==> src/rtl/digit_serial_adder_pkg.sv <==
// Shared types and helpers for the digit-serial adder/subtractor.
// Saturation constants are consumed only when DIGIT_SERIAL_ADDER_SAT_EN is defined.
package digit_serial_adder_pkg;

  typedef enum logic [1:0] {
    ST_IDLE = 2'd0,
    ST_RUN  = 2'd1,
    ST_DONE = 2'd2
  } state_t;

  // Widest operand the saturation helpers can describe.
  localparam int SAT_MAX_W = 1024;

  function automatic int ndig_f(input int width, input int digit);
    return width / digit;
  endfunction

  function automatic int cnt_w_f(input int ndig);
    return (ndig > 1) ? $clog2(ndig) : 1;
  endfunction

  // Largest positive two's-complement value of the given width: 0x7F..F.
  function automatic logic [SAT_MAX_W-1:0] sat_pos_f(input int width);
    logic [SAT_MAX_W-1:0] v;
    v = '0;
    for (int i = 0; i < SAT_MAX_W; i++) begin
      if (i < width - 1) v[i] = 1'b1;
    end
    return v;
  endfunction

  // Most negative two's-complement value of the given width: 0x80..0.
  function automatic logic [SAT_MAX_W-1:0] sat_neg_f(input int width);
    logic [SAT_MAX_W-1:0] v;
    v = '0;
    for (int i = 0; i < SAT_MAX_W; i++) begin
      if (i == width - 1) v[i] = 1'b1;
    end
    return v;
  endfunction

endpackage

==> src/rtl/digit_serial_adder_digit_adder.sv <==
// Combinational DIGIT-bit ripple adder built from a chain of full adders.
// Exposes the carry into the MSB so the caller can derive signed overflow.
module digit_adder
  import digit_serial_adder_pkg::*;
#(
  parameter int DIGIT = 4
) (
  input  logic [DIGIT-1:0] a,
  input  logic [DIGIT-1:0] b,
  input  logic             cin,
  output logic [DIGIT-1:0] s,
  output logic             cout,
  output logic             c_msb
);

  logic [DIGIT:0] c;

  assign c[0] = cin;

  for (genvar i = 0; i < DIGIT; i++) begin : g_fa
    assign s[i]   = a[i] ^ b[i] ^ c[i];
    assign c[i+1] = (a[i] & b[i]) | (c[i] & (a[i] ^ b[i]));
  end

  assign cout  = c[DIGIT];
  assign c_msb = c[DIGIT-1];

endmodule

==> src/rtl/digit_serial_adder.sv <==
// Multi-cycle add/sub unit: one DIGIT-wide adder reused over WIDTH/DIGIT cycles.
// Define DIGIT_SERIAL_ADDER_SAT_EN to saturate sum on signed overflow.
module digit_serial_adder
  import digit_serial_adder_pkg::*;
#(
  parameter int WIDTH = 32,
  parameter int DIGIT = 4
) (
  input  logic             clk,
  input  logic             rst_n,
  input  logic             start,
  input  logic             sub,
  input  logic [WIDTH-1:0] a,
  input  logic [WIDTH-1:0] b,
  input  logic             cin,
  output logic             busy,
  output logic             done,
  output logic [WIDTH-1:0] sum,
  output logic             cout,
  output logic             ovf
);

  localparam int NDIG = ndig_f(WIDTH, DIGIT);
  localparam int CW   = cnt_w_f(NDIG);
  localparam logic [CW-1:0] LAST = CW'(NDIG - 1);

`ifdef DIGIT_SERIAL_ADDER_SAT_EN
  localparam logic [WIDTH-1:0] SAT_POS = WIDTH'(sat_pos_f(WIDTH));
  localparam logic [WIDTH-1:0] SAT_NEG = WIDTH'(sat_neg_f(WIDTH));

  // Wrapped result with MSB set means the true value overflowed upwards.
  function automatic logic [WIDTH-1:0] sat_f(input logic signed [WIDTH-1:0] r,
                                             input logic ovf_in);
    if (!ovf_in)          return r;
    else if (r[WIDTH-1])  return SAT_POS;
    else                  return SAT_NEG;
  endfunction
`endif

  state_t            state_q, state_d;
  logic [CW-1:0]     cnt_q, cnt_d;
  logic [WIDTH-1:0]  a_sh_q, a_sh_d;
  logic [WIDTH-1:0]  b_sh_q, b_sh_d;
  logic              carry_q, carry_d;
  logic [WIDTH-1:0]  res_sh_q, res_sh_d;
  logic [WIDTH-1:0]  sum_q, sum_d;
  logic              cout_q, cout_d;
  logic              ovf_q, ovf_d;
  logic              busy_q, busy_d;
  logic              done_q, done_d;

  logic [DIGIT-1:0]  dig_sum;
  logic              dig_cout;
  logic              dig_c_msb;

  digit_adder #(.DIGIT(DIGIT)) u_digit_adder (
    .a     (a_sh_q[DIGIT-1:0]),
    .b     (b_sh_q[DIGIT-1:0]),
    .cin   (carry_q),
    .s     (dig_sum),
    .cout  (dig_cout),
    .c_msb (dig_c_msb)
  );

  always_comb begin
    state_d  = state_q;
    cnt_d    = cnt_q;
    a_sh_d   = a_sh_q;
    b_sh_d   = b_sh_q;
    carry_d  = carry_q;
    res_sh_d = res_sh_q;
    sum_d    = sum_q;
    cout_d   = cout_q;
    ovf_d    = ovf_q;
    busy_d   = busy_q;
    done_d   = 1'b0;

    case (state_q)
      ST_IDLE: begin
        // Subtraction is a + ~b + ~cin, so invert B and the carry on capture.
        if (start) begin
          a_sh_d  = a;
          b_sh_d  = b ^ {WIDTH{sub}};
          carry_d = cin ^ sub;
          cnt_d   = '0;
          busy_d  = 1'b1;
          state_d = ST_RUN;
        end
      end
      ST_RUN: begin
        a_sh_d   = a_sh_q >> DIGIT;
        b_sh_d   = b_sh_q >> DIGIT;
        carry_d  = dig_cout;
        res_sh_d = (res_sh_q >> DIGIT) | (WIDTH'(dig_sum) << (WIDTH - DIGIT));
        cnt_d    = cnt_q + 1'b1;
        if (cnt_q == LAST) begin
          ovf_d   = dig_c_msb ^ dig_cout;
          cout_d  = dig_cout;
`ifdef DIGIT_SERIAL_ADDER_SAT_EN
          sum_d   = sat_f(res_sh_d, ovf_d);
`else
          sum_d   = res_sh_d;
`endif
          busy_d  = 1'b0;
          done_d  = 1'b1;
          state_d = ST_DONE;
        end
      end
      ST_DONE: begin
        state_d = ST_IDLE;
      end
      default: begin
        state_d = ST_IDLE;
        busy_d  = 1'b0;
      end
    endcase
  end

  always_ff @(posedge clk) begin
    if (!rst_n) begin
      state_q  <= ST_IDLE;
      cnt_q    <= '0;
      a_sh_q   <= '0;
      b_sh_q   <= '0;
      carry_q  <= 1'b0;
      res_sh_q <= '0;
      sum_q    <= '0;
      cout_q   <= 1'b0;
      ovf_q    <= 1'b0;
      busy_q   <= 1'b0;
      done_q   <= 1'b0;
    end else begin
      state_q  <= state_d;
      cnt_q    <= cnt_d;
      a_sh_q   <= a_sh_d;
      b_sh_q   <= b_sh_d;
      carry_q  <= carry_d;
      res_sh_q <= res_sh_d;
      sum_q    <= sum_d;
      cout_q   <= cout_d;
      ovf_q    <= ovf_d;
      busy_q   <= busy_d;
      done_q   <= done_d;
    end
  end

  assign busy = busy_q;
  assign done = done_q;
  assign sum  = sum_q;
  assign cout = cout_q;
  assign ovf  = ovf_q;

endmodule

==> config.mk <==
export PLATFORM = asap7
export DESIGN_NAME = digit_serial_adder
export DESIGN_NICKNAME = d
export VERILOG_FILES = /design/src/rtl/digit_serial_adder_pkg.sv /design/src/rtl/digit_serial_adder_digit_adder.sv /design/src/rtl/digit_serial_adder.sv
export SDC_FILE = /design/constraint.sdc
export NUM_CORES = 1
export LEC_CHECK = 0
export BUFFER_PORTS_ARGS = -buffer_cell BUFx2_ASAP7_75t_R
export CORE_UTILIZATION = 62
export CORNER = TC
export DETAILED_ROUTE_END_ITERATION = 10
export MAX_ROUTING_LAYER = M5
export PLACE_DENSITY = 0.94
export SLEW_MARGIN = 20
export SYNTH_ARGS = -nofsm -noshare
export SYNTH_HDL_FRONTEND = slang
export SYNTH_SLANG_ARGS = --single-unit
==> constraint.sdc <==
# times in ps, capacitances in fF
create_clock -name clk -period 780 [get_ports clk]
set_input_delay 156 -clock clk [delete_from_list [all_inputs] [get_ports clk]]
set_output_delay 156 -clock clk [all_outputs]
set_load 2 [all_outputs]
==> asap7_excerpts/config.mk <==
# Some lines of asap7/config.mk
# The design's config.mk overrides what is set with ?=.
export DONT_USE_CELLS          = *x1p*_ASAP7* *xp*_ASAP7*
export DONT_USE_CELLS          += SDF* ICG*
export IO_PLACER_H             ?= M4
export IO_PLACER_V             ?= M5
export PLACE_DENSITY ?= 0.60
export MIN_ROUTING_LAYER       ?= M2
export MIN_CLK_ROUTING_LAYER   ?= M4
export MAX_ROUTING_LAYER       ?= M7
==> asap7_excerpts/tech.lef <==
# Some lines of asap7/lef/asap7_tech_1x_201209.lef
LAYER M1
  TYPE ROUTING ;
  DIRECTION VERTICAL ;
  PITCH 0.036 ;
  WIDTH 0.018 ;
END M1
LAYER M2
  TYPE ROUTING ;
  DIRECTION HORIZONTAL ;
  WIDTH 0.018 ;
  PITCH 0.045 0.036 ;
END M2
LAYER M3
  TYPE ROUTING ;
  DIRECTION VERTICAL ;
  PITCH 0.036 ;
  WIDTH 0.018 ;
END M3
LAYER M4
  TYPE ROUTING ;
  DIRECTION HORIZONTAL ;
  PITCH 0.048 ;
  WIDTH 0.024 ;
END M4
LAYER M5
  TYPE ROUTING ;
  DIRECTION VERTICAL ;
  PITCH 0.048 ;
  WIDTH 0.024 ;
END M5
LAYER M6
  TYPE ROUTING ;
  DIRECTION HORIZONTAL ;
  PITCH 0.064 ;
  WIDTH 0.032 ;
END M6
LAYER M7
  TYPE ROUTING ;
  DIRECTION VERTICAL ;
  PITCH 0.064 ;
  WIDTH 0.032 ;
  TYPE ROUTING ;
  DIRECTION VERTICAL ;
END M7
# Some lines of asap7/lef/asap7sc7p5t_28_R_1x_220121a.lef
SITE asap7sc7p5t
  CLASS CORE ;
  SIZE 0.054 BY 0.270 ;
END asap7sc7p5t
==> asap7_excerpts/setRC.tcl <==
# Some lines of asap7/setRC.tcl
# kohm/um and fF/um, for estimates until the routed wires are extracted.
set_layer_rc -layer M2 -resistance 4.62311E-02 -capacitance 1.84542E-01
set_layer_rc -layer M3 -resistance 3.63251E-02 -capacitance 1.53955E-01
set_layer_rc -layer M4 -resistance 2.03083E-02 -capacitance 1.89434E-01
set_layer_rc -layer M5 -resistance 1.93005E-02 -capacitance 1.71593E-01
set_layer_rc -layer M6 -resistance 1.18619E-02 -capacitance 1.76146E-01
set_layer_rc -layer M7 -resistance 1.25311E-02 -capacitance 1.47030E-01
set_wire_rc -signal -resistance 3.23151E-02 -capacitance 1.73323E-01
set_wire_rc -clock -resistance 5.13971E-02 -capacitance 1.44549E-01
==> asap7_excerpts/cells.lib <==
/* An excerpt, not the whole library; the values are those that the flow read. It holds, for a
   selection of cell families, the type with the most total area after synthesis of the first run.
   Some cells of the worst setup path after layout of the first run are included. Delay tables are
   given for some arcs of that path, cut to the rows and columns near its slews and loads. The other
   tables are samples, cut to their first index points. Units and nominal conditions, the same in
   each file, are given once. Other cells, attributes and tables are omitted. */
/* asap7/lib/NLDM/asap7sc7p5t_INVBUF_RVT_TT_nldm_220122.lib.gz */
library (asap7sc7p5t_INVBUF_RVT_TT_nldm_211120) {
  delay_model : table_lookup;
  capacitive_load_unit (1,ff);
  leakage_power_unit : "1pW";
  time_unit : "1ps";
  voltage_unit : "1V";
  input_threshold_pct_fall : 50;
  input_threshold_pct_rise : 50;
  nom_temperature : 25;
  nom_voltage : 0.7;
  output_threshold_pct_fall : 50;
  output_threshold_pct_rise : 50;
  slew_lower_threshold_pct_fall : 10;
  slew_lower_threshold_pct_rise : 10;
  slew_upper_threshold_pct_fall : 90;
  slew_upper_threshold_pct_rise : 90;
  operating_conditions (PVT_0P7V_25C) {
    process : 1;
    temperature : 25;
    voltage : 0.7;
  }
  lu_table_template (delay_template_7x7_x1) {
    variable_1 : input_net_transition;
    variable_2 : total_output_net_capacitance;
  }
  cell (BUFx6f_ASAP7_75t_R) {
    area : 0.1458;
    pin (Y) {
      direction : output;
      function : "A";
      timing () {
        related_pin : "A";
        timing_sense : positive_unate;
        timing_type : combinational;
        cell_rise (delay_template_7x7_x1) {
          index_1 ("160, 320");
          index_2 ("23.04, 46.08, 92.16");
          values ( \
            "55.9021, 71.342, 102.21", \
            "68.4044, 83.7605, 114.497" \
          );
        }
      }
    }
    pin (A) {
      direction : input;
      capacitance : 1.20287;
      rise_capacitance : 1.20169;
      fall_capacitance : 1.20287;
    }
  }
}
/* asap7/lib/NLDM/asap7sc7p5t_OA_RVT_TT_nldm_211120.lib.gz */
library (asap7sc7p5t_OA_RVT_TT_nldm_211120) {
  lu_table_template (delay_template_7x7_x1) {
    variable_1 : input_net_transition;
    variable_2 : total_output_net_capacitance;
  }
  cell (OA211x2_ASAP7_75t_R) {
    area : 0.11664;
    leakage_power () {
      value : 158.446;
    }
    pin (Y) {
      direction : output;
      function : "(A1 * B * C) + (A2 * B * C)";
      timing () {
        related_pin : "A1";
        timing_sense : positive_unate;
        timing_type : combinational;
        cell_rise (delay_template_7x7_x1) {
          index_1 ("5, 10, 20");
          index_2 ("1.44, 2.88");
          values ( \
            "26.0492, 30.1948", \
            "27.4444, 31.5952", \
            "30.5091, 34.6449" \
          );
        }
      }
    }
    pin (A1) {
      direction : input;
      capacitance : 0.488092;
      rise_capacitance : 0.483123;
      fall_capacitance : 0.488092;
    }
    pin (A2) {
      direction : input;
      capacitance : 0.516908;
      rise_capacitance : 0.516651;
      fall_capacitance : 0.516908;
    }
    pin (B) {
      direction : input;
      capacitance : 0.393812;
      rise_capacitance : 0.393812;
      fall_capacitance : 0.387549;
    }
    pin (C) {
      direction : input;
      capacitance : 0.404454;
      rise_capacitance : 0.404454;
      fall_capacitance : 0.395856;
    }
  }
}
/* asap7/lib/NLDM/asap7sc7p5t_SEQ_RVT_TT_nldm_220123.lib */
library (asap7sc7p5t_SEQ_RVT_TT_nldm_220123) {
  lu_table_template (delay_template_7x7) {
    variable_1 : input_net_transition;
    variable_2 : total_output_net_capacitance;
  }
  power_lut_template (passive_power_template_7x1) {
    variable_1 : input_transition_time;
  }
  cell (DFFHQNx1_ASAP7_75t_R) {
    area : 0.2916;
    leakage_power () {
      value : 229.737;
    }
    pin (QN) {
      direction : output;
      function : "IQN";
      timing () {
        related_pin : "CLK";
        timing_sense : non_unate;
        timing_type : rising_edge;
        cell_fall (delay_template_7x7) {
          index_1 ("5, 10, 20, 40");
          index_2 ("5.76, 11.52, 23.04");
          values ( \
            "71.3712, 92.0028, 130.155", \
            "73.1098, 93.7363, 131.906", \
            "76.3841, 97.0178, 135.181", \
            "82.014, 102.663, 140.816" \
          );
        }
      }
    }
    pin (CLK) {
      direction : input;
      capacitance : 0.474736;
      rise_capacitance : 0.474467;
      fall_capacitance : 0.474736;
      internal_power () {
        when : "(!D * !QN)";
        fall_power (passive_power_template_7x1) {
          index_1 ("5, 10");
          values ( \
            "0.573837, 0.570405" \
          );
        }
      }
    }
    pin (D) {
      direction : input;
      capacitance : 0.558822;
      rise_capacitance : 0.558822;
      fall_capacitance : 0.555706;
    }
    ff (IQN,IQNN) {
      clocked_on : "CLK";
      next_state : "!D";
    }
  }
}
/* asap7/lib/NLDM/asap7sc7p5t_SIMPLE_RVT_TT_nldm_211120.lib.gz */
library (asap7sc7p5t_SIMPLE_RVT_TT_nldm_211120) {
  lu_table_template (delay_template_7x7_x1) {
    variable_1 : input_net_transition;
    variable_2 : total_output_net_capacitance;
  }
  power_lut_template (power_template_7x7_x1) {
    variable_1 : input_transition_time;
    variable_2 : total_output_net_capacitance;
  }
  cell (AND2x2_ASAP7_75t_R) {
    area : 0.08748;
    pin (Y) {
      direction : output;
      function : "(A * B)";
      timing () {
        related_pin : "B";
        timing_sense : positive_unate;
        timing_type : combinational;
        cell_rise (delay_template_7x7_x1) {
          index_1 ("80, 160");
          index_2 ("1.44, 2.88");
          values ( \
            "35.9253, 39.6315", \
            "44.7857, 48.6958" \
          );
        }
      }
    }
    pin (A) {
      direction : input;
      capacitance : 0.483326;
      rise_capacitance : 0.483326;
      fall_capacitance : 0.470103;
    }
    pin (B) {
      direction : input;
      capacitance : 0.526322;
      rise_capacitance : 0.526025;
      fall_capacitance : 0.526322;
    }
  }
  cell (NAND2x1_ASAP7_75t_R) {
    area : 0.08748;
    leakage_power () {
      value : 91.2355;
    }
    pin (Y) {
      direction : output;
      function : "(!A) + (!B)";
      timing () {
        related_pin : "A";
        timing_sense : negative_unate;
        timing_type : combinational;
        cell_rise (delay_template_7x7_x1) {
          index_1 ("40, 80, 160");
          index_2 ("11.52, 23.04");
          values ( \
            "66.2966, 111.945", \
            "81.6269, 126.7", \
            "110.823, 157.212" \
          );
        }
      }
      internal_power () {
        related_pin : "B";
        rise_power (power_template_7x7_x1) {
          index_1 ("5, 10");
          index_2 ("0.72, 1.44");
          values ( \
            "0.193895, 0.201608", \
            "0.186267, 0.19231" \
          );
        }
      }
    }
    pin (A) {
      direction : input;
      capacitance : 0.990183;
      rise_capacitance : 0.990183;
      fall_capacitance : 0.953971;
    }
    pin (B) {
      direction : input;
      capacitance : 0.990331;
      rise_capacitance : 0.988843;
      fall_capacitance : 0.990331;
    }
  }
  cell (XOR2x2_ASAP7_75t_R) {
    area : 0.16038;
    leakage_power () {
      value : 239.295;
    }
    pin (Y) {
      direction : output;
      function : "(A * !B) + (!A * B)";
    }
    pin (A) {
      direction : input;
      capacitance : 0.920837;
      rise_capacitance : 0.839147;
      fall_capacitance : 0.920837;
    }
    pin (B) {
      direction : input;
      capacitance : 0.972031;
      rise_capacitance : 0.972031;
      fall_capacitance : 0.964337;
    }
  }
}
=== Cells and area after synthesis of the first run, for the excerpt's cell types ===
{| class="wikitable"
|+ Instances and area
! cell !! number !! total area (µm²)
|-
| DFFHQNx1 || 134 || 39.074
|-
| NAND2x1 || 90 || 7.873
|-
| OA211x2 || 67 || 7.815
|-
| XOR2x2 || 33 || 5.293
|-
| AND2x2 || 19 || 1.662
|-
| BUFx6f || 3 || 0.437
|-
| other types (18) || 260 || 24.699
|-
| all cells || 606 || 86.853
|}

=== Worst setup path after layout of the first run, arc by arc ===
Loads are pin plus wire capacitance. Wire resistance can move a delay away from a plain table lookup.

* Kind: reg2reg
* Clock arrival at the launching flip-flop: 82.3 ps

{| class="wikitable"
|+ Arc by arc
! cell !! timing arc !! edge in and out !! input wire delay (ps) !! input slew (ps) !! fanout !! load capacitance (fF) !! arc delay (ps) !! output arrival (ps)
|-
| DFFHQNx1 || CLK to QN || rise to fall || 0.0 || 14.1 || 17 || 12.78 || 98.1 || 180.4
|-
| NAND2x1 || A to Y || fall to rise || 0.3 || 103.2 || 23 || 20.36 || 123.1 || 303.8
|-
| BUFx6f || A to Y || rise to rise || 3.6 || 201.1 || 61 || 53.66 || 66.5 || 373.9
|-
| AND2x2 || B to Y || rise to rise || 24.8 || 120.7 || 1 || 0.51 || 38.0 || 436.7
|-
| OA211x2 || A1 to Y || rise to rise || 0.0 || 11.5 || 1 || 0.75 || 25.9 || 462.6
|}

* Data arrival time: 462.6 ps
* Required time: 849.0 ps
* Path slack: 386.4 ps

==> flow_summary.json, run 1 <==
{
  "netlist_top_cells_count": "DFFHQNx1, INVx1, NAND2x1",
  "multi_input_area_um2": 39.2,
  "crit_arrival_ps": 463,
  "ff_latch_area_um2": 39.1,
  "rows": 43,
  "wl_mm": 1.51,
  "endpoint_kind": "register",
  "drtAntennaViolNets": 0,
  "synth-seq-cells": 134,
  "drc": 0,
  "cts_made_buffers": 17,
  "synth_cell_types": 24,
  "grt_start_max_net_pins": 85,
  "areaGrowthSynthToFinish_pct": 13.9,
  "powerDensity_mw_per_mm2": 5150,
  "max-cap-violations": 0,
  "grt_pass1_vias": 5395,
  "drt_iter0_markers": 206,
  "clk_latency_ps": 84,
  "path_max_fanout": 61,
  "reg2reg_depth": 4,
  "yosysMostFrequentCell": "DFFHQNx1",
  "status": "finished, final reports clean",
  "vias": 5584,
  "grt_pass1_wl_mm": 2.48,
  "r2r-start": "state_q[1]$_SDFFE_PN0P_",
  "path_cells": "NAND2x1 > BUFx6f > AND2x2 > OA211x2",
  "crit_type": "register to register",
  "drive_gt1_frac": 0.458,
  "portBuffers": 104,
  "hold_viol_final": 0,
  "rsz0062_at_grt": "no",
  "period_share": 0.505,
  "yosys.area.top_type_share": 0.450,
  "grt_usage": 0.127,
  "setup_viol": 0,
  "clock-root-buffer": "BUFx4",
  "cts-resized-gates": 0,
  "timing.hold.ws_ps": 53.7,
  "n_fill_cell": 583,
  "p_switching_w": 0.000119,
  "fmax_mhz": 2540,
  "cts_max_level": 4,
  "die_x_um": 13.8,
  "postCtsHoldBufs": 0,
  "tightest_slew_ps": 201,
  "dpl.hpwl_mm": 1.01,
  "drt-pass1-iter-count": 4,
  "die-area_um2": 191,
  "ys.flop_type": "DFFHQNx1",
  "cpPeakStageDelay_ps": 123,
  "fin_setup_tns_ps": 0,
  "hp-class": "register to register",
  "synth-seq-area-share": 0.450,
  "power.internal_w": 0.000390,
  "pwr-share-clk": 0.419,
  "power_frac_comb": 0.129,
  "clk_pin_slew_ps": 14,
  "power_leakage_nw": 86.3,
  "synth_cells": 606,
  "cts_tree": "built",
  "relSlewSlack": 0.371,
  "ys_warn_count": 1,
  "io_pins": 105,
  "yosysTopAreaCell": "DFFHQNx1",
  "start_util": 0.635,
  "synth.avg_cell_area_um2": 0.143,
  "slew_violations": 0,
  "die_h_um": 13.8,
  "fin_skew_ps": 4.86,
  "wl_per_cell_um": 1.93,
  "netlist_area_um2": 86.9,
  "crit-reg2reg-capture": "a_sh_q[25]$_SDFFE_PN0P_",
  "swShare": 0.235,
  "p_total_w": 0.000509,
  "nets": 757,
  "period_minus_slack_ps": 394,
  "cts_setup_buffers": 0,
  "synthArstFlopShare": 0,
  "synth.net_count": 679,
  "slowest_stage": "NAND2x1",
  "seqPwrFrac": 0.452,
  "r2r_slack_ps": 386,
  "cp.required_ps": 849,
  "core-area_um2": 137,
  "endpoint": "a_sh_q[25]$_SDFFE_PN0P_",
  "yosys-top-cells-area": "DFFHQNx1, NAND2x1, OA211x2",
  "vdd_drop_max_uv": 2300,
  "critPathLaunch": "state_q[1]$_SDFFE_PN0P_",
  "antenna_cells": 0,
  "gp_congestion": 0.574,
  "cts.path.max_buffers": 2,
  "routed_via_density": 7.13,
  "critPathLaunchType": "register",
  "clock_sinks": 134,
  "overflow": 0
}
final cells by class:
class,count,share of cell area
multi-input combinational,321,0.397
sequential,134,0.395
timing repair buffer,110,0.0837
clock buffer,28,0.0519
inverter,100,0.0445
tap,86,0.0254
clock inverter,4,0.00295
registers in the layout, indices dropped and copies added (netlist names):
| signal | cells |
|---|---|
| b_sh_q | 32 |
| carry_q | 1 |
| ovf | 1 |
| res_sh_q | 28 |
| busy | 1 |
| done | 1 |
| sum | 32 |
| state_q | 2 |
| cout | 1 |
| cnt_q | 3 |
| a_sh_q | 32 |
cells in the final DEF, fill, tap and decap left out, types with 2 or more instances in the layout:
| master | n |
|---|---|
| DFFHQNx1 | 134 |
| BUFx2 | 107 |
| INVx1 | 99 |
| NAND2x1 | 90 |
| OA211x2 | 67 |
| XOR2x2 | 33 |
| AO222x2 | 29 |
| OA21x2 | 26 |
| AOI221x1 | 24 |
| BUFx10 | 23 |
| AND2x2 | 19 |
| AO32x1 | 8 |
| AO21x1 | 6 |
| INVx3 | 5 |
| OR3x1 | 5 |
| AND3x1 | 4 |
| FAx1 | 4 |
| BUFx6f | 3 |
| BUFx3 | 3 |
| OAI21x1 | 2 |
per-layer routing:
metal / part of all wire / track usage / routed length, µm
M2: 0.36 / 0.209 / 551
M3: 0.52 / 0.204 / 783
M4: 0.085 / 0.0299 / 129
M5: 0.032 / 0.0327 / 49
M6: 0 / - / 0
M7: 0 / - / 0
worst max-delay path, delay by kind of cell (launching register included):
| family | cells | cell delay [ps] |
|---|---|---|
| and+or+nand+nor | 2 | 161 |
| DFF | 1 | 98 |
| buffers and inverters | 1 | 67 |
| AOI/OAI and AO/OA | 1 | 26 |
metrics by stage:
stage / setup slack (ps) / utilization / instances / cell area, µm²
after floorplan: 448 / - / 606 / 86.9
after global placement: 304 / 0.682 / 749 / 93.2
after detailed placement: 291 / 0.682 / 749 / 93.2
after CTS: 377 / 0.722 / 781 / 98.6
after global routing: 378 / 0.724 / 783 / 98.9
final: 386 / 0.724 / 783 / 98.9
cell families after synthesis:
| family | count (synthesis) | share of synthesized area |
|---|---|---|
| adders and majority gates | 4 | 0.00940 |
| AOI/OAI and AO/OA | 163 | 0.256 |
| and+or+nand+nor | 120 | 0.123 |
| xor gates and xnor gates | 34 | 0.0628 |
| DFF | 134 | 0.450 |
| buffers and inverters | 151 | 0.0985 |
power groups by stage:
stage / logic, W / clock network [W] / registers (W)
floorplan: 0.0000555 / 0 / 0.000235
global placement: 0.0000629 / 0 / 0.000236
detailed placement: 0.0000644 / 0 / 0.000236
CTS: 0.0000651 / 0.000214 / 0.000230
global route: 0.0000684 / 0.000220 / 0.000231
finish: 0.0000656 / 0.000213 / 0.000230
worst min-delay path by stage:
stage	cells after the start	from	slack [ps]	to
after floorplan	1	cnt_q[2]$_SDFFE_PN0P_	51	cnt_q[2]$_SDFFE_PN0P_
after global placement	1	cnt_q[2]$_SDFFE_PN0P_	53	cnt_q[2]$_SDFFE_PN0P_
after detailed placement	1	cnt_q[2]$_SDFFE_PN0P_	54	cnt_q[2]$_SDFFE_PN0P_
after CTS	1	cnt_q[2]$_SDFFE_PN0P_	54	cnt_q[2]$_SDFFE_PN0P_
after global routing	1	cnt_q[2]$_SDFFE_PN0P_	55	cnt_q[2]$_SDFFE_PN0P_
final	1	cnt_q[2]$_SDFFE_PN0P_	54	cnt_q[2]$_SDFFE_PN0P_
(Power assumes the default switching activity.)
==> inputs of run 2 (changes only) <==
--- a/config.mk
+++ b/config.mk
@@ -6,11 +6,11 @@
 export NUM_CORES = 1
 export LEC_CHECK = 0
 export BUFFER_PORTS_ARGS = -buffer_cell BUFx2_ASAP7_75t_R
-export CORE_UTILIZATION = 62
+export CORE_UTILIZATION = 57
 export CORNER = TC
 export DETAILED_ROUTE_END_ITERATION = 10
 export MAX_ROUTING_LAYER = M5
-export PLACE_DENSITY = 0.94
+export PLACE_DENSITY = 0.88
 export SLEW_MARGIN = 20
 export SYNTH_ARGS = -nofsm -noshare
 export SYNTH_HDL_FRONTEND = slang
==> constraint.sdc (replaced) <==
# times in ps, capacitances in fF
create_clock -name clk -period 365 [get_ports clk]
set_input_delay 73 -clock clk [delete_from_list [all_inputs] [get_ports clk]]
set_output_delay 73 -clock clk [all_outputs]
set_load 2 [all_outputs]
==> run 2 against run 1 <==
Against the previous run:
- cell area increased by 2.0%
- sequential share of layout area decreased by 0.78 points
- clock power increased to 2.6 times the previous value
- highest routed layer unchanged
==> flow_summary.json, run 2 (synthesis gave the netlist of run 1 again) <==
{
  "cts-resized-gates": 0,
  "final_common_cell": "DFFHQNx1",
  "portBuffers": 104,
  "r2r-start": "a_sh_q[0]$_SDFFE_PN0P_",
  "whs_path_depth": 3,
  "path_cells": "INVx1 > FAx1 > INVx1 > FAx1 > INVx1 > FAx1 > INVx1 > FAx1 > BUFx3 > NAND2x1 > OA211x2",
  "clk_latency_ps": 83,
  "clk_pin_slew_ps": 16,
  "clock-root-buffer": "BUFx4",
  "timing.hold.ws_ps": 18.9,
  "slew_violations": 0,
  "path_max_fanout": 2,
  "drt_iter0_markers": 84,
  "nets": 763,
  "critPathLaunch": "a_sh_q[0]$_SDFFE_PN0P_",
  "die-area_um2": 206,
  "start_util": 0.581,
  "cts_tree": "built",
  "die_x_um": 14.3,
  "gp_congestion": 0.582,
  "grt_pass1_vias": 5355,
  "slowest_stage": "DFFHQNx1",
  "utilization": 0.675,
  "power_leakage_nw": 90.0,
  "cpPeakStageDelay_ps": 56,
  "critPathLaunchType": "register",
  "hold_start": "a[18]",
  "period_minus_slack_ps": 345,
  "dpl.hpwl_mm": 1.05,
  "cts_made_buffers": 17,
  "die_h_um": 14.3,
  "overflow": 0,
  "antenna_cells": 0,
  "cp.required_ps": 433,
  "drc": 0,
  "drtAntennaViolNets": 0,
  "vdd_drop_max_uv": 3460,
  "period_share": 0.946,
  "tightest_slew_ps": 154,
  "crit_arrival_ps": 414,
  "drt-pass1-iter-count": 4,
  "fin_skew_ps": 5.20,
  "cts.path.max_buffers": 2,
  "hold_viol_final": 0,
  "setup_viol": 0,
  "cts_setup_buffers": 0,
  "grt_pass1_wl_mm": 2.50,
  "reg2reg_depth": 11,
  "io_pins": 105,
  "status": "finished, final reports clean",
  "hp-class": "input pin to register",
  "fin_cells": 793,
  "rsz0062_at_grt": "no",
  "postCtsHoldBufs": 0,
  "vias": 5635,
  "grt_usage": 0.119,
  "dp.cells": 759,
  "max-cap-violations": 0,
  "crit_type": "register to register",
  "fmax_mhz": 2890,
  "areaGrowthSynthToFinish_pct": 16.2,
  "cts_max_level": 4,
  "rows": 45,
  "core-area_um2": 150,
  "clock_sinks": 134,
  "relSlewSlack": 0.519,
  "routed_via_density": 7.11,
  "fin_setup_tns_ps": 0,
  "mostFrequentLayoutCells": "DFFHQNx1, BUFx2, INVx1",
  "powerDensity_mw_per_mm2": 11800,
  "drive_gt1_frac": 0.462,
  "grt_start_max_net_pins": 69,
  "endpoint_kind": "register",
  "wl_per_cell_um": 1.90,
  "wl_mm": 1.51
}
==> run 2: changes by cell type in the layout (fill, tap and decap cells not counted), sizes merged <==
cell	change
BUF	+6
==> run 2: final cells by class <==
| class | count | area [µm²] |
|---|---|---|
| Clock inverter | 4 | 0.321 |
| Multi-Input combinational cell | 321 | 39.2 |
| Fill cell | 690 | 48.7 |
| Inverter | 100 | 4.40 |
| Tap cell | 90 | 2.62 |
| Timing Repair Buffer | 116 | 8.81 |
| Clock buffer | 28 | 6.46 |
| Sequential cell | 134 | 39.1 |
==> run 2: metal layers <==
layer	track usage	wire, µm	up-vias
M3	0.188	772	308
M4	0.0284	106	84
M5	0.0347	58	0
M2	0.197	570	3015
M1	-	-	2228
M7	-	0	-
M6	-	0	0
==> run 2: report_power, final <==
group	leakage, nW	total, W	switching, W	internal, W
Clock	10.2	0.000556	0.000178	0.000378
Sequential	29.9	0.000491	0.0000179	0.000474
Combinational	49.9	0.000140	0.0000691	0.0000714
Total	90.0	0.00119	0.000265	0.000923
==> run 2: stage by stage <==
step,setup WS (ps),power [W],instance area (µm²)
2_1_floorplan,32.6,0.000620,86.9
3_3_place_gp,22.7,0.000639,94.0
3_5_place_dp,7.87,0.000642,94.0
4_1_cts,10.4,0.00119,101
5_1_grt,7.98,0.00121,101
6_report,19.6,0.00119,101
==> run 2: worst max-delay path: cells and delay by family (launching register included) <==
| kind | cells | cell delay [ps] |
|---|---|---|
| buffers and inverters | 5 | 98 |
| and+or+nand+nor | 1 | 13 |
| adders and majority gates | 4 | 132 |
| AOI/OAI and AO/OA | 1 | 30 |
| DFF | 1 | 56 |
==> run 2: path summary, 6_finish.rpt <==
kind                                to  slack [ps]
max          res_sh_q[31]$_SDFFE_PN0P_          20
min            a_sh_q[18]$_SDFFE_PN0P_          19
min reg2reg      cnt_q[2]$_SDFFE_PN0P_          54
max reg2reg  res_sh_q[31]$_SDFFE_PN0P_          20
==> inputs of run 3 (changes only) <==
--- a/config.mk
+++ b/config.mk
@@ -5,12 +5,12 @@
 export SDC_FILE = /design/constraint.sdc
 export NUM_CORES = 1
 export LEC_CHECK = 0
+export ABC_AREA = 1
 export BUFFER_PORTS_ARGS = -buffer_cell BUFx2_ASAP7_75t_R
-export CORE_UTILIZATION = 57
+export CORE_UTILIZATION = 59
 export CORNER = TC
 export DETAILED_ROUTE_END_ITERATION = 10
-export MAX_ROUTING_LAYER = M5
-export PLACE_DENSITY = 0.88
+export PLACE_DENSITY = 0.89
 export SLEW_MARGIN = 20
 export SYNTH_ARGS = -nofsm -noshare
 export SYNTH_HDL_FRONTEND = slang
==> run 3 against run 2 <==
Against the previous run:
- synthesized area up 26%
- combinational power rose by 48%
- largest cell class unchanged
- clock power decreased by 15%
- non-clock buffer count up 10
- critical path depth stayed put
- synthesized cell count is 40% higher
- flip-flop and latch count is the same
==> flow_summary.json, run 3 <==
{
  "powerDensity_mw_per_mm2": 9540,
  "gp_congestion": 0.540,
  "drt_iter0_markers": 181,
  "tightest_slew_ps": 255,
  "die_h_um": 15.6,
  "hold_start": "a[30]",
  "overflow": 0,
  "wl_mm": 1.69,
  "drt-pass1-iter-count": 3,
  "io_pins": 105,
  "grt_pass1_vias": 6653,
  "areaGrowthSynthToFinish_pct": 12.1,
  "core-area_um2": 183,
  "rows": 50,
  "netlist_area_um2": 109,
  "dpl.hpwl_mm": 1.19,
  "path_delay_family": "adder cells",
  "die-area_um2": 244,
  "critPathBufInv": 5,
  "max-cap-violations": 0,
  "ys.flop_type": "DFFHQNx1",
  "crit_type": "register to register",
  "period_minus_slack_ps": 336,
  "wl_m2_um": 605,
  "power_leakage_nw": 99.1,
  "p_total_w": 0.00117,
  "portBuffers": 104,
  "drive_gt1_frac": 0.219,
  "drtAntennaViolNets": 0,
  "yosysMostFrequentCell": "AOI21x1",
  "cts_setup_buffers": 0,
  "hp-class": "input pin to register",
  "period_share": 0.919,
  "cts_tree": "built",
  "clock-root-buffer": "BUFx4",
  "rsz0062_at_grt": "no",
  "cts_made_buffers": 17,
  "cts.path.max_buffers": 2,
  "dpl_cell_area_um2": 117,
  "final_common_cell": "AOI21x1",
  "path_cells": "INVx1 > FAx1 > INVx1 > FAx1 > INVx1 > FAx1 > INVx1 > FAx1 > INVx1 > NAND3x1 > AOI21x1",
  "slowest_stage": "FAx1",
  "die_x_um": 15.6,
  "critPathLaunchType": "register",
  "endpoint_kind": "register",
  "ys_warn_count": 1,
  "relSlewSlack": 0.203,
  "vias": 6757,
  "cts-resized-gates": 0,
  "yosys-top-cells-area": "DFFHQNx1, AOI21x1, NAND2x1",
  "yosysTopAreaCell": "DFFHQNx1",
  "synth.avg_cell_area_um2": 0.129,
  "post-route-cell-area_um2": 123,
  "synth.net_count": 919,
  "slew_violations": 0,
  "crit_arrival_ps": 403,
  "cpMostUsedCell": "INVx1",
  "hold_viol_final": 0,
  "path_max_fanout": 2,
  "fmax_mhz": 2980,
  "mostFrequentLayoutCells": "AOI21x1, DFFHQNx1, NAND2x1",
  "critPathLaunch": "b_sh_q[0]$_SDFFE_PN0P_",
  "clock_sinks": 134,
  "drc": 0,
  "synth_cell_types": 22,
  "grt_usage": 0.0879,
  "wl_m4_um": 112,
  "vdd_drop_max_uv": 3070,
  "clk_pin_slew_ps": 15,
  "routed_via_density": 6.51,
  "r2r_slack_ps": 29,
  "wl_per_cell_um": 1.63,
  "netlist_top_cells_count": "AOI21x1, DFFHQNx1, NAND2x1",
  "synth-seq-area-share": 0.357,
  "start_util": 0.597,
  "setup_viol": 0,
  "nets": 998,
  "n_fill_cell": 924,
  "grt_start_max_net_pins": 130,
  "synth-seq-cells": 134,
  "cp.required_ps": 433,
  "clk_latency_ps": 83,
  "antenna_cells": 0,
  "fin_skew_ps": 6.50,
  "yosys.area.top_type_share": 0.357,
  "r2r-start": "b_sh_q[0]$_SDFFE_PN0P_",
  "ff_latch_area_um2": 39.1,
  "synth_cells": 846,
  "postCtsHoldBufs": 0,
  "status": "finished, final reports clean",
  "fin_setup_tns_ps": 0,
  "multi_input_area_um2": 59.4,
  "cpPeakStageDelay_ps": 64,
  "grt_pass1_wl_mm": 2.88,
  "wl_m3_um": 894,
  "cts_max_level": 4,
  "synthArstFlopShare": 0
}
==> run 3: per-layer routing <==
layer  up-vias  global-route usage  share of wire
M7           -                   0              0
M6           0                   0              0
M1        2833                   -              -
M5           0              0.0313          0.044
M2        3592               0.186           0.36
M3         257               0.183           0.53
M4          75              0.0279          0.066
==> run 3: logic make-up (layout without fill, tap and decap cells) <==
| kind of cell | after synthesis | in the layout | share of synthesized area |
|---|---|---|---|
| simple gates | 232 | 232 | 0.230 |
| xor+xnor | 34 | 34 | 0.0499 |
| flops | 134 | 134 | 0.357 |
| buf+inv | 188 | 280 | 0.0990 |
| compound gates | 254 | 254 | 0.256 |
| fa+ha+maj | 4 | 4 | 0.00747 |
==> run 3: cell type report <==
type                            instances  share of cell area
Clock buffer                           29              0.0440
Clock inverter                          3             0.00202
Inverter                              122              0.0446
Multi-Input combinational cell        524               0.485
Sequential cell                       134               0.319
Tap cell                              100              0.0238
Timing Repair Buffer                  126              0.0818
==> run 3: worst register-to-register path, delay by kind of cell (launching register included) <==
| family | cells | stage delay (ps) |
|---|---|---|
| compound gates | 1 | 16 |
| buf+inv | 5 | 97 |
| simple gates | 1 | 14 |
| flops | 1 | 50 |
| fa+ha+maj | 4 | 145 |
==> run 3: final timing paths <==
path | to | depth (start not counted)
worst max-delay path | sum[31]$_SDFFE_PN0P_ | 11
worst min register to register | res_sh_q[7]$_SDFFE_PN0P_ | 1
worst max register to register | sum[31]$_SDFFE_PN0P_ | 11
worst min-delay path | a_sh_q[30]$_SDFFE_PN0P_ | 3
==> run 3: metrics by stage <==
step | instances | util | hold WS (ps) | setup WS [ps]
final | 1038 | 0.670 | 8.17 | 29.5
after global routing | 1038 | 0.670 | 5.07 | 15.0
after CTS | 1038 | 0.670 | 8.46 | 30.1
after detailed placement | 1006 | 0.639 | 55.6 | 25.9
after global placement | 1006 | 0.639 | 55.3 | 33.6
after floorplan | 846 | - | 54.0 | 47.3
==> run 3: where the power goes <==
part,switching (W),internal (W)
clock network,0.000169,0.000304
logic,0.000128,0.0000789
registers,0.0000171,0.000473
total,0.000314,0.000856
